$ cat src/rtl/vga_timing_pkg.sv
// 640x480 @ 60 Hz raster constants and the decoded-sync bundle.
// Shared with the game logic so the visible window is defined once.
package vga_timing_pkg;

  localparam int DEF_CLK_DIV     = 4;
  localparam int DEF_H_TOTAL     = 800;
  localparam int DEF_H_SYNC      = 96;
  localparam int DEF_H_VIS_START = 144;
  localparam int DEF_H_VIS_END   = 783;
  localparam int DEF_V_TOTAL     = 525;
  localparam int DEF_V_SYNC      = 2;
  localparam int DEF_V_VIS_START = 35;
  localparam int DEF_V_VIS_END   = 514;

  typedef struct packed {
    logic hsync;
    logic vsync;
    logic bright;
  } vga_sync_t;

  function automatic logic in_range(
    input logic [9:0] x,
    input int         lo,
    input int         hi
  );
    return (int'(x) >= lo) && (int'(x) <= hi);
  endfunction

endpackage

$ cat src/rtl/pix_en_gen.sv
// Pixel-rate divider: counts 0..CLK_DIV-1, registered one-clk pix_en.
// Ports: clk, rst (async high) in; pix_en out.
module pix_en_gen #(
  parameter int CLK_DIV = 4
) (
  input  logic clk,
  input  logic rst,
  output logic pix_en
);

  localparam int W = (CLK_DIV > 1) ? $clog2(CLK_DIV) : 1;
  localparam logic [W-1:0] LAST = W'(CLK_DIV - 1);

  logic [W-1:0] div;
  logic [W-1:0] div_next;

  always_comb begin
    div_next = (div == LAST) ? '0 : div + 1'b1;
  end

  // pix_en is registered from div_next so it is high while div==LAST
  // and still reads 0 during reset when CLK_DIV is 1.
  always_ff @(posedge clk or posedge rst) begin
    if (rst) begin
      div    <= '0;
      pix_en <= 1'b0;
    end else begin
      div    <= div_next;
      pix_en <= (div_next == LAST);
    end
  end

endmodule

$ cat src/rtl/vga_timing_gen.sv
// VGA raster timing: h/v counters, sync/bright decode and frame tick.
// Ports: clk, rst in; hSync, vSync, bright, hCount, vCount, pix_en, frame_tick out.
module vga_timing_gen
  import vga_timing_pkg::*;
#(
  parameter int CLK_DIV     = DEF_CLK_DIV,
  parameter int H_TOTAL     = DEF_H_TOTAL,
  parameter int H_SYNC      = DEF_H_SYNC,
  parameter int H_VIS_START = DEF_H_VIS_START,
  parameter int H_VIS_END   = DEF_H_VIS_END,
  parameter int V_TOTAL     = DEF_V_TOTAL,
  parameter int V_SYNC      = DEF_V_SYNC,
  parameter int V_VIS_START = DEF_V_VIS_START,
  parameter int V_VIS_END   = DEF_V_VIS_END
) (
  input  logic       clk,
  input  logic       rst,
  output logic       hSync,
  output logic       vSync,
  output logic       bright,
  output logic [9:0] hCount,
  output logic [9:0] vCount,
  output logic       pix_en,
  output logic       frame_tick
);

  localparam logic [9:0] H_LAST = 10'(H_TOTAL - 1);
  localparam logic [9:0] V_LAST = 10'(V_TOTAL - 1);
  localparam logic [9:0] H_SW   = 10'(H_SYNC);
  localparam logic [9:0] V_SW   = 10'(V_SYNC);

  logic [9:0] h_next;
  logic [9:0] v_next;
  logic       wrap;
  vga_sync_t  dec;

  pix_en_gen #(
    .CLK_DIV (CLK_DIV)
  ) u_pix_en (
    .clk    (clk),
    .rst    (rst),
    .pix_en (pix_en)
  );

  always_comb begin
    h_next = hCount;
    v_next = vCount;
    wrap   = 1'b0;
    if (pix_en) begin
      if (hCount == H_LAST) begin
        h_next = '0;
        if (vCount == V_LAST) begin
          v_next = '0;
          wrap   = 1'b1;
        end else begin
          v_next = vCount + 10'd1;
        end
      end else begin
        h_next = hCount + 10'd1;
      end
    end
  end

  // Decode from the next counts so the registered syncs line up
  // with the counts presented in the same cycle.
  always_comb begin
    dec.hsync  = (h_next >= H_SW);
    dec.vsync  = (v_next >= V_SW);
    dec.bright = in_range(h_next, H_VIS_START, H_VIS_END)
              && in_range(v_next, V_VIS_START, V_VIS_END);
  end

  always_ff @(posedge clk or posedge rst) begin
    if (rst) begin
      hCount     <= '0;
      vCount     <= '0;
      hSync      <= 1'b0;
      vSync      <= 1'b0;
      bright     <= 1'b0;
      frame_tick <= 1'b0;
    end else begin
      hCount     <= h_next;
      vCount     <= v_next;
      hSync      <= dec.hsync;
      vSync      <= dec.vsync;
      bright     <= dec.bright;
      frame_tick <= wrap;
    end
  end

endmodule

$ cat config.mk
export PLATFORM = asap7
export DESIGN_NAME = vga_timing_gen
export DESIGN_NICKNAME = d
export VERILOG_FILES = /design/src/rtl/vga_timing_pkg.sv /design/src/rtl/pix_en_gen.sv /design/src/rtl/vga_timing_gen.sv
export SDC_FILE = /design/constraint.sdc
export NUM_CORES = 1
export LEC_CHECK = 0
export BUFFER_PORTS_ARGS = -buffer_cell BUFx3_ASAP7_75t_R
export CORE_UTILIZATION = 28
export CORNER = WC
export CTS_CLUSTER_DIAMETER = 30
export DETAILED_ROUTE_END_ITERATION = 7
export PLACE_DENSITY = 0.58
export SETUP_SLACK_MARGIN = 2.0
export SYNTH_ARGS = -nofsm -noshare
export SYNTH_HDL_FRONTEND = slang
export SYNTH_SLANG_ARGS = --single-unit
$ cat constraint.sdc
# times in ps, capacitances in fF
create_clock -name clk -period 1500 [get_ports clk]
set_input_delay 75 -clock clk [delete_from_list [all_inputs] [get_ports clk]]
set_output_delay 75 -clock clk [all_outputs]
set_load 10 [all_outputs]
# ---- Word level (Yosys, flattened, before mapping)
# Index checks and enable logic that the tools add are counted.
dict set report totals {
  in_bits 2
  memories 0
  ramBits 0
  word_cells 33
  register_bits 27
  latchBits 0
  romBits 0
}
dict set report classes {
  n_addsub 3
  n_mux 9
  n_div 0
  n_reduce_logical 3
  magnitude_cmp 6
  n_mul 0
  n_eq_ne 4
  shifts 0
  n_bitwise 0
}
# op n
set op_table {}
lappend op_table {{$mux W10} 5}
lappend op_table {{$add A10 B1 Y10 const B} 2}
lappend op_table {{$eq A10 B10 Y1 const B} 2}
lappend op_table {{$le A10 B10 Y1 const B} 2}
lappend op_table {{$ge A10 B2 Y1 const B} 1}
lappend op_table {{$ge A10 B6 Y1 const B} 1}
lappend op_table {{$ge A10 B7 Y1 const B} 1}
lappend op_table {{$ge A10 B8 Y1 const B} 1}
lappend op_table {{$eq A2 B2 Y1 const B} 2}
lappend op_table {{$logic_and A1 B1 Y1} 3}
lappend op_table {{$mux W1} 3}
lappend op_table {{$add A2 B1 Y2 const B} 1}
lappend op_table {{$mux W2} 1}

# ---- Logic depth before layout (Yosys ltp)
# Gate-level depths: netlist of the first run.
dict set report depth {
  ltp_word 7
  depth_mapped 9
}

# ---- Modules after synthesis
# From an unflattened synthesis of the first run, not the netlist that was laid out.
dict set report hier_totals {
  hier_cells 170
  area_unflattened_um2 23.926
}
# mod area_each_um2 instances cells_per_inst seq_area_each_um2
set modules_own_cells {}
lappend modules_own_cells {vga_timing_gen 22.351 1 161 9.098}
lappend modules_own_cells {pix_en_gen 1.575 1 9 1.137}

# ---- Least setup slack after synthesis of the first run
# Ideal clock, no wire load.
dict set report synth_timing {
  kind {flip-flop to flip-flop}
  from {register u_pix_en.pix_en}
  to {register bright}
  path_stages_with_launch 10
  required_ps 1465.4
  path_slack_ps 871.3
  t_arrival_ps 594.0
  setup_ps 34.6
  path_buffers 2
  cell_sequence {DFFASRHQNx1 OR5x1 BUFx6f OR2x2 BUFx6f OR5x1 OR5x1 AOI21x1 AND4x1 OA31x2}
}
# item line_no
set synth_rtl {}
lappend synth_rtl {{from (decl)} pix_en_gen.sv:8} ;# output logic pix_en
lappend synth_rtl {{from (signal assigned)} pix_en_gen.sv:29} ;# pix_en <= (div_next == LAST);
lappend synth_rtl {{to (signal assigned)} vga_timing_gen.sv:86} ;# bright <= dec.bright;
lappend synth_rtl {{to (decl)} vga_timing_gen.sv:20} ;# output logic bright,

==> impl_results.md, run 1 <==
* Logic gate share of total power at 0.060
* Core area at 79.87 µm²
* Synth Instances at 161
* Hold slack at 49.43 ps
* Ant. Diodes at 0
* DRC at 0
* Min Clock Period, post-route at 651.3 ps
* Post-route antenna net violation count at 0
* WL/cell at 1.460 µm
* Starting Density at 0.2862
* Mapped Area at 22.86 µm²
* Layout fillers at 404
* Final setup fails at 0
* GRT Util Overall at 0.04195
* Clock slew at reported path FFs at 72 ps
* Fin. Hold Viols at 0
* Post-Route WL at 406 µm
* Pleak at 0.3459 µW
* Die ar. at 121.8 µm²
* Worst setup path end: bright$_DFF_PP0_
* Setup repair after global routing missed its margin: no
* R2r endpoint: bright$_DFF_PP0_
* Total number of vias at 1560
* Worst EP arrival at 711 ps
* Area delta synth->final at 21.94%
* Placer congestion estimate at 0.5453
* Critical Path End Type: flip-flop
* Worst Setup SP: u_pix_en.pix_en$_DFF_PP0_
* TritonRoute pass-1 iters at 2
* Io pins at 27
* Height of the die at 11.04 µm
* Critical Path Max Stage Delay at 123 ps
* Placed Area at 27.57 µm²
* Req. time, crit path at 1560 ps
* # hold bufs at CTS at 0
* Slew at the pin closest to its max-slew limit at 180.5 ps
* Top cell by count, worst path: OR5x1
* Fin crit share at 0.4342
* Critical-path cell list: OR5x1, OR2x2, OR5x1, OR5x1, AOI21x1, AND4x1, OA31x2
* Clock root buffer: BUFx2
* Buf/Inv on CP at 0
* Power Density at 639.1 mW/mm²
* 1st-iter DRT viols at 36
* First-pass GRT wire length at 664 µm
* Critical path type: reg -> reg
* Layout Cells excl Fill at 278
* # nets final at 215
* H-tree depth at 1
* Number of max-cap violations at 0
* Post-synth cell types at 30
* Fmax achieved at 1535 MHz
* Vias in the first global route at 1424
* Commonest non-fill, non-tap cell in the layout: INVx1
* Largest net degree at the start of global routing at 28
* Slowest stage cell, crit path: DFFASRHQNx1
* Sw frac at 0.3318
* # resized after CTS at 0
* Most frequent cells in the layout: INVx1 (29), DFFASRHQNx1 (27), TIEHIx1 (27)
* RR Startpoint: u_pix_en.pix_en$_DFF_PP0_
* Synth warn at 1
* Clock Tree Buf Depth at 2
* Register area share after synthesis at 0.4477
* GRT overflow at 0
* Row count at 33
* Class of the worst hold path: in -> async
* Clock power share at 0.401
* Syn Area/Cell at 0.1420 µm²
* DR WL M4 at 27 µm
* CTS tree: built
* Total CTS buffers at 3
* Critical Path Stages at 7
* Cells on worst reg2reg path at 7
* Number of synthesized register bits at 27
* Top Family by Delay on Critical Path: simple AND/OR/NAND/NOR gates
* Die width at 11.04 µm
* Seq pwr share at 0.539
* Vias/cell at 5.612
* Max VDD drop at 0.2755 mV
* Finished Cell Area at 27.88 µm²
* Slew Limit Fails at 0
* Max-slew headroom at 0.4359
* Startpoint types: flip-flop
* Layout cell share with drive strength beyond 1 at 0.3302
* Reg2Reg Setup Slack at 849 ps
* Clock Sinks at 27
* Int Pwr at 11.56 µW
* Inst Count DP at 274
* Port Buffers at 26
* Post-CTS Setup Bufs at 0
* WL M3 at 191 µm
* Status: complete, no violations
* Clock Latency Late Sink at 79 ps
* HPWL after detailed placement at 317.9 µm
* M2 wire length at 173 µm
* Setup Skew at 10.02 ps
* Setup TNS at 0 ps
* Psw at 5.911 µW
* Crit path max fanout at 8
==> layer usage <==
layer / global-route usage / vias up / part of all wire
M7: 0 / - / 0
M6: 0 / 0 / 0
M5: 0.01433 / 0 / 0.032
M4: 0.01544 / 16 / 0.067
M3: 0.07685 / 66 / 0.47
M2: 0.09934 / 869 / 0.43
M1: - / 609 / -
==> synthesized netlist by cell type <==
| library cell | n | area share |
|---|---|---|
| AND2x2 | 4 | 0.015 |
| AND3x1 | 7 | 0.027 |
| AND4x1 | 1 | 0.0045 |
| AND4x2 | 1 | 0.0051 |
| AND5x1 | 1 | 0.0051 |
| AO21x1 | 8 | 0.031 |
| AOI21x1 | 3 | 0.015 |
| BUFx2 | 2 | 0.0064 |
| BUFx5 | 1 | 0.0051 |
| BUFx6f | 3 | 0.019 |
| DFFASRHQNx1 | 27 | 0.45 |
| INVx1 | 29 | 0.055 |
| INVx2 | 1 | 0.0026 |
| NAND2x1 | 7 | 0.027 |
| NAND3x1 | 1 | 0.0070 |
| NOR2x1 | 6 | 0.023 |
| NOR3x1 | 1 | 0.0070 |
| OA211x2 | 4 | 0.020 |
| OA21x2 | 1 | 0.0045 |
| OA31x2 | 1 | 0.0096 |
| OAI21x1 | 3 | 0.015 |
| OR2x2 | 8 | 0.031 |
| OR3x1 | 11 | 0.042 |
| OR4x1 | 4 | 0.018 |
| OR4x2 | 4 | 0.020 |
| OR5x1 | 6 | 0.031 |
| OR5x2 | 1 | 0.0057 |
| TIEHIx1 | 1 | 0.0019 |
| XNOR2x2 | 12 | 0.084 |
| XOR2x2 | 2 | 0.014 |
==> metrics by stage <==
| step | setup WS [ps] | util | total power (µW) |
|---|---|---|---|
| final | 848.7 | 0.3490 | 17.82 |
| after global routing | 835.1 | 0.3490 | 18.73 |
| after CTS | 849.3 | 0.3490 | 18.08 |
| after detailed placement | 853.7 | 0.3452 | 11.00 |
| after global placement | 860.5 | 0.3452 | 11.00 |
| after floorplan | 871.3 | - | 10.78 |
==> power groups by stage <==
stage / registers [µW] / logic (µW) / clock network (µW)
after floorplan: 9.93 / 0.851 / 0
after global placement: 9.93 / 1.06 / 0
after detailed placement: 9.93 / 1.07 / 0
after CTS: 9.60 / 1.07 / 7.41
after global routing: 9.61 / 1.15 / 7.97
final: 9.60 / 1.06 / 7.15
==> cell families after synthesis <==
kind of cell	synth area share
XOR/XNOR	0.09821
AO/OA/AOI/OAI	0.09566
flip-flops	0.4477
AND/OR/NAND/NOR	0.2679
other	0.001913
buffers and inverters	0.08865
==> sequential cells by signal, summed over array words and instances, names as in the netlist <==
register	flops
vSync	1
u_pix_en.pix_en	1
vCount	10
u_pix_en.div	2
frame_tick	1
bright	1
hSync	1
hCount	10
==> how the worst min path moves through the flow <==
stage	cells past startpoint	endpoint	slack (ps)	from
final	3	vSync$_DFF_PP0_	49	rst
after global routing	3	vSync$_DFF_PP0_	49	rst
after CTS	3	vCount[4]$_DFF_PP0_	51	rst
after detailed placement	0	u_pix_en.div[0]$_DFF_PP0_	79	u_pix_en.div[0]$_DFF_PP0_
after global placement	0	u_pix_en.div[0]$_DFF_PP0_	78	u_pix_en.div[0]$_DFF_PP0_
after floorplan	0	u_pix_en.div[0]$_DFF_PP0_	75	u_pix_en.div[0]$_DFF_PP0_
==> cell type report <==
type | count | area (µm²) | area share
multi-input cells | 97 | 10.56 | 0.3787
flip-flops and latches | 27 | 10.24 | 0.3672
repair buffers | 27 | 2.347 | 0.08420
well taps | 66 | 1.925 | 0.06904
inverters | 30 | 1.327 | 0.04759
tie cells | 27 | 1.181 | 0.04236
clock buffers | 3 | 0.2187 | 0.007845
clock inverters | 1 | 0.08748 | 0.003138
==> worst register-to-register path, stage delays in order, from the launching register on <==
cell and delay [ps]:
DFFASRHQNx1 123, OR5x1 114, OR2x2 70, OR5x1 94, OR5x1 92, AOI21x1 45, AND4x1 58, OA31x2 40
Power figures use the tool's default switching activity.
==> run 2, diff against run 1 <==
==> constraint.sdc (replaced) <==
# times in ps, capacitances in fF
create_clock -name clk -period 655 [get_ports clk]
set_input_delay 32.75 -clock clk [delete_from_list [all_inputs] [get_ports clk]]
set_output_delay 32.75 -clock clk [all_outputs]
set_load 10 [all_outputs]
==> run 2 against run 1 <==
Effect of this change: total power up 130%; non-clock buffer count up 6; first-iteration DRC count up 22%; maximum frequency up 6.4%; critical path depth unchanged; final area up 1.7%; sequential share of layout area down 0.60 points; clock power up 140%; largest power group unchanged; highest routed layer unchanged.
==> impl_results.md, run 2 (same netlist as run 1, synthesis figures left out) <==
* # resized after CTS at 0
* CTS tree: built
* Worst Setup SP: u_pix_en.pix_en$_DFF_PP0_
* Layout fillers at 416
* WL/cell at 1.472 µm
* Core area at 79.87 µm²
* Largest net degree at the start of global routing at 28
* Starting Density at 0.2862
* Class of the worst hold path: in -> async
* Total CTS buffers at 3
* Fin. Hold Viols at 0
* Die ar. at 121.8 µm²
* Area delta synth->final at 23.98%
* H-tree depth at 1
* Die width at 11.04 µm
* Post-CTS Setup Bufs at 0
* Post-Route WL at 418 µm
* Power Density at 1461 mW/mm²
* TritonRoute pass-1 iters at 2
* Critical Path End Type: flip-flop
* Clock power share at 0.421
* Ant. Diodes at 0
* Crit path max fanout at 8
* Pleak at 0.3559 µW
* Final setup fails at 0
* Fmax achieved at 1634 MHz
* Clock Latency Late Sink at 80 ps
* Min Clock Period, post-route at 612.2 ps
* Setup ws final at 42.82 ps
* Height of the die at 11.04 µm
* Number of max-cap violations at 0
* 1st-iter DRT viols at 44
* Vias in the first global route at 1434
* Total number of vias at 1600
* Port Buffers at 26
* # nets final at 221
* DRC at 0
* Worst EP arrival at 676 ps
* Vias/cell at 5.634
* Setup Skew at 9.235 ps
* Clock Sinks at 27
* Register Area at 10.24 µm²
* Placer congestion estimate at 0.5677
* Setup repair after global routing missed its margin: no
* Commonest non-fill, non-tap cell in the layout: INVx1
* Critical path type: reg -> reg
* Slew at the pin closest to its max-slew limit at 178.1 ps
* Req. time, crit path at 718 ps
* Int Pwr at 26.79 µW
* Clock root buffer: BUFx2
* Logic gate share of total power at 0.050
* Clock Tree Buf Depth at 2
* # hold bufs at CTS at 0
* Area of the multi-input gates at 10.56 µm²
* Status: complete, no violations
* Layout Cells excl Fill at 284
* Post-route antenna net violation count at 0
* Most frequent cells in the layout: INVx1 (29), DFFASRHQNx1 (27), TIEHIx1 (27)
* Row count at 33
* Max VDD drop at 0.5869 mV
* Reg2Reg Setup Slack at 43 ps
* Max-slew headroom at 0.4436
* HPWL after detailed placement at 323.5 µm
* Largest regs: hCount (10), vCount (10), u_pix_en.div (2)
* Setup TNS at 0 ps
* Startpoint types: flip-flop
* GRT overflow at 0
* GRT Util Overall at 0.04194
* Seq pwr share at 0.529
* Layout cell share with drive strength beyond 1 at 0.3486
* Psw at 14.27 µW
* Io pins at 27
* Clock slew at reported path FFs at 78 ps
* Sw frac at 0.3446
* Slew Limit Fails at 0
* Fin crit share at 0.9346
* Pre-CTS setup slack at 47.79 ps
* RR Startpoint: u_pix_en.pix_en$_DFF_PP0_
* R2r endpoint: bright$_DFF_PP0_
* First-pass GRT wire length at 664 µm
* Cells on worst reg2reg path at 7
* Inst Count DP at 280
run 2: changes by cell type in the layout (fill, tap and decap cells not counted):
cell / delta
BUFx2: +6
INVx6: +1
INVx4: -1
run 2: worst max-delay path: stages (launching register included):
cell	delay [ps]
DFFASRHQNx1	126
OR5x1	84
OR2x2	56
OR5x1	94
OR5x1	91
AOI21x1	46
AND4x1	58
OA31x2	40
run 2: through the flow:
step	total power [µW]	cell area (µm²)	hold WS, ps	utilization
6_report	41.42	28.34	2.957	0.3549
5_1_grt	43.39	28.34	6.707	0.3549
4_1_cts	42.32	28.34	2.874	0.3549
3_5_place_dp	24.75	28.01	78.82	0.3507
3_3_place_gp	24.75	28.01	78.42	0.3507
2_1_floorplan	24.34	24.00	75.40	-
run 2: how the worst max path moves through the flow:
stage / end / slack [ps] / cells past startpoint
2_1_floorplan: bright$_DFF_PP0_ / 26 / 9
3_3_place_gp: bright$_DFF_PP0_ / 53 / 7
3_5_place_dp: bright$_DFF_PP0_ / 48 / 7
4_1_cts: bright$_DFF_PP0_ / 42 / 7
5_1_grt: bright$_DFF_PP0_ / 27 / 7
6_report: bright$_DFF_PP0_ / 43 / 7
run 2: cell type report:
type	count	share of cell area
clock buffers	3	0.007716
clock inverters	1	0.004115
inverters	30	0.04681
multi-input cells	97	0.3724
flip-flops and latches	27	0.3611
well taps	66	0.06790
tie cells	27	0.04167
repair buffers	33	0.09825
run 2: per-layer routing:
metal | wire (µm) | GRT usage | up-vias
M2 | 180 | 0.09774 | 894
M3 | 194 | 0.07836 | 68
M1 | - | - | 621
M6 | 0 | 0 | 0
M7 | 0 | 0 | -
M5 | 13 | 0.01365 | 0
M4 | 29 | 0.01577 | 17
run 2: power by group through the flow:
stage          Sequential [µW]  Clock (µW)  Combinational (µW)
2_1_floorplan             22.7           0                1.66
3_3_place_gp              22.7           0                2.08
3_5_place_dp              22.7           0                2.08
4_1_cts                   21.9        18.3                2.08
5_1_grt                   21.9        19.2                2.27
6_report                  21.9        17.4                2.07
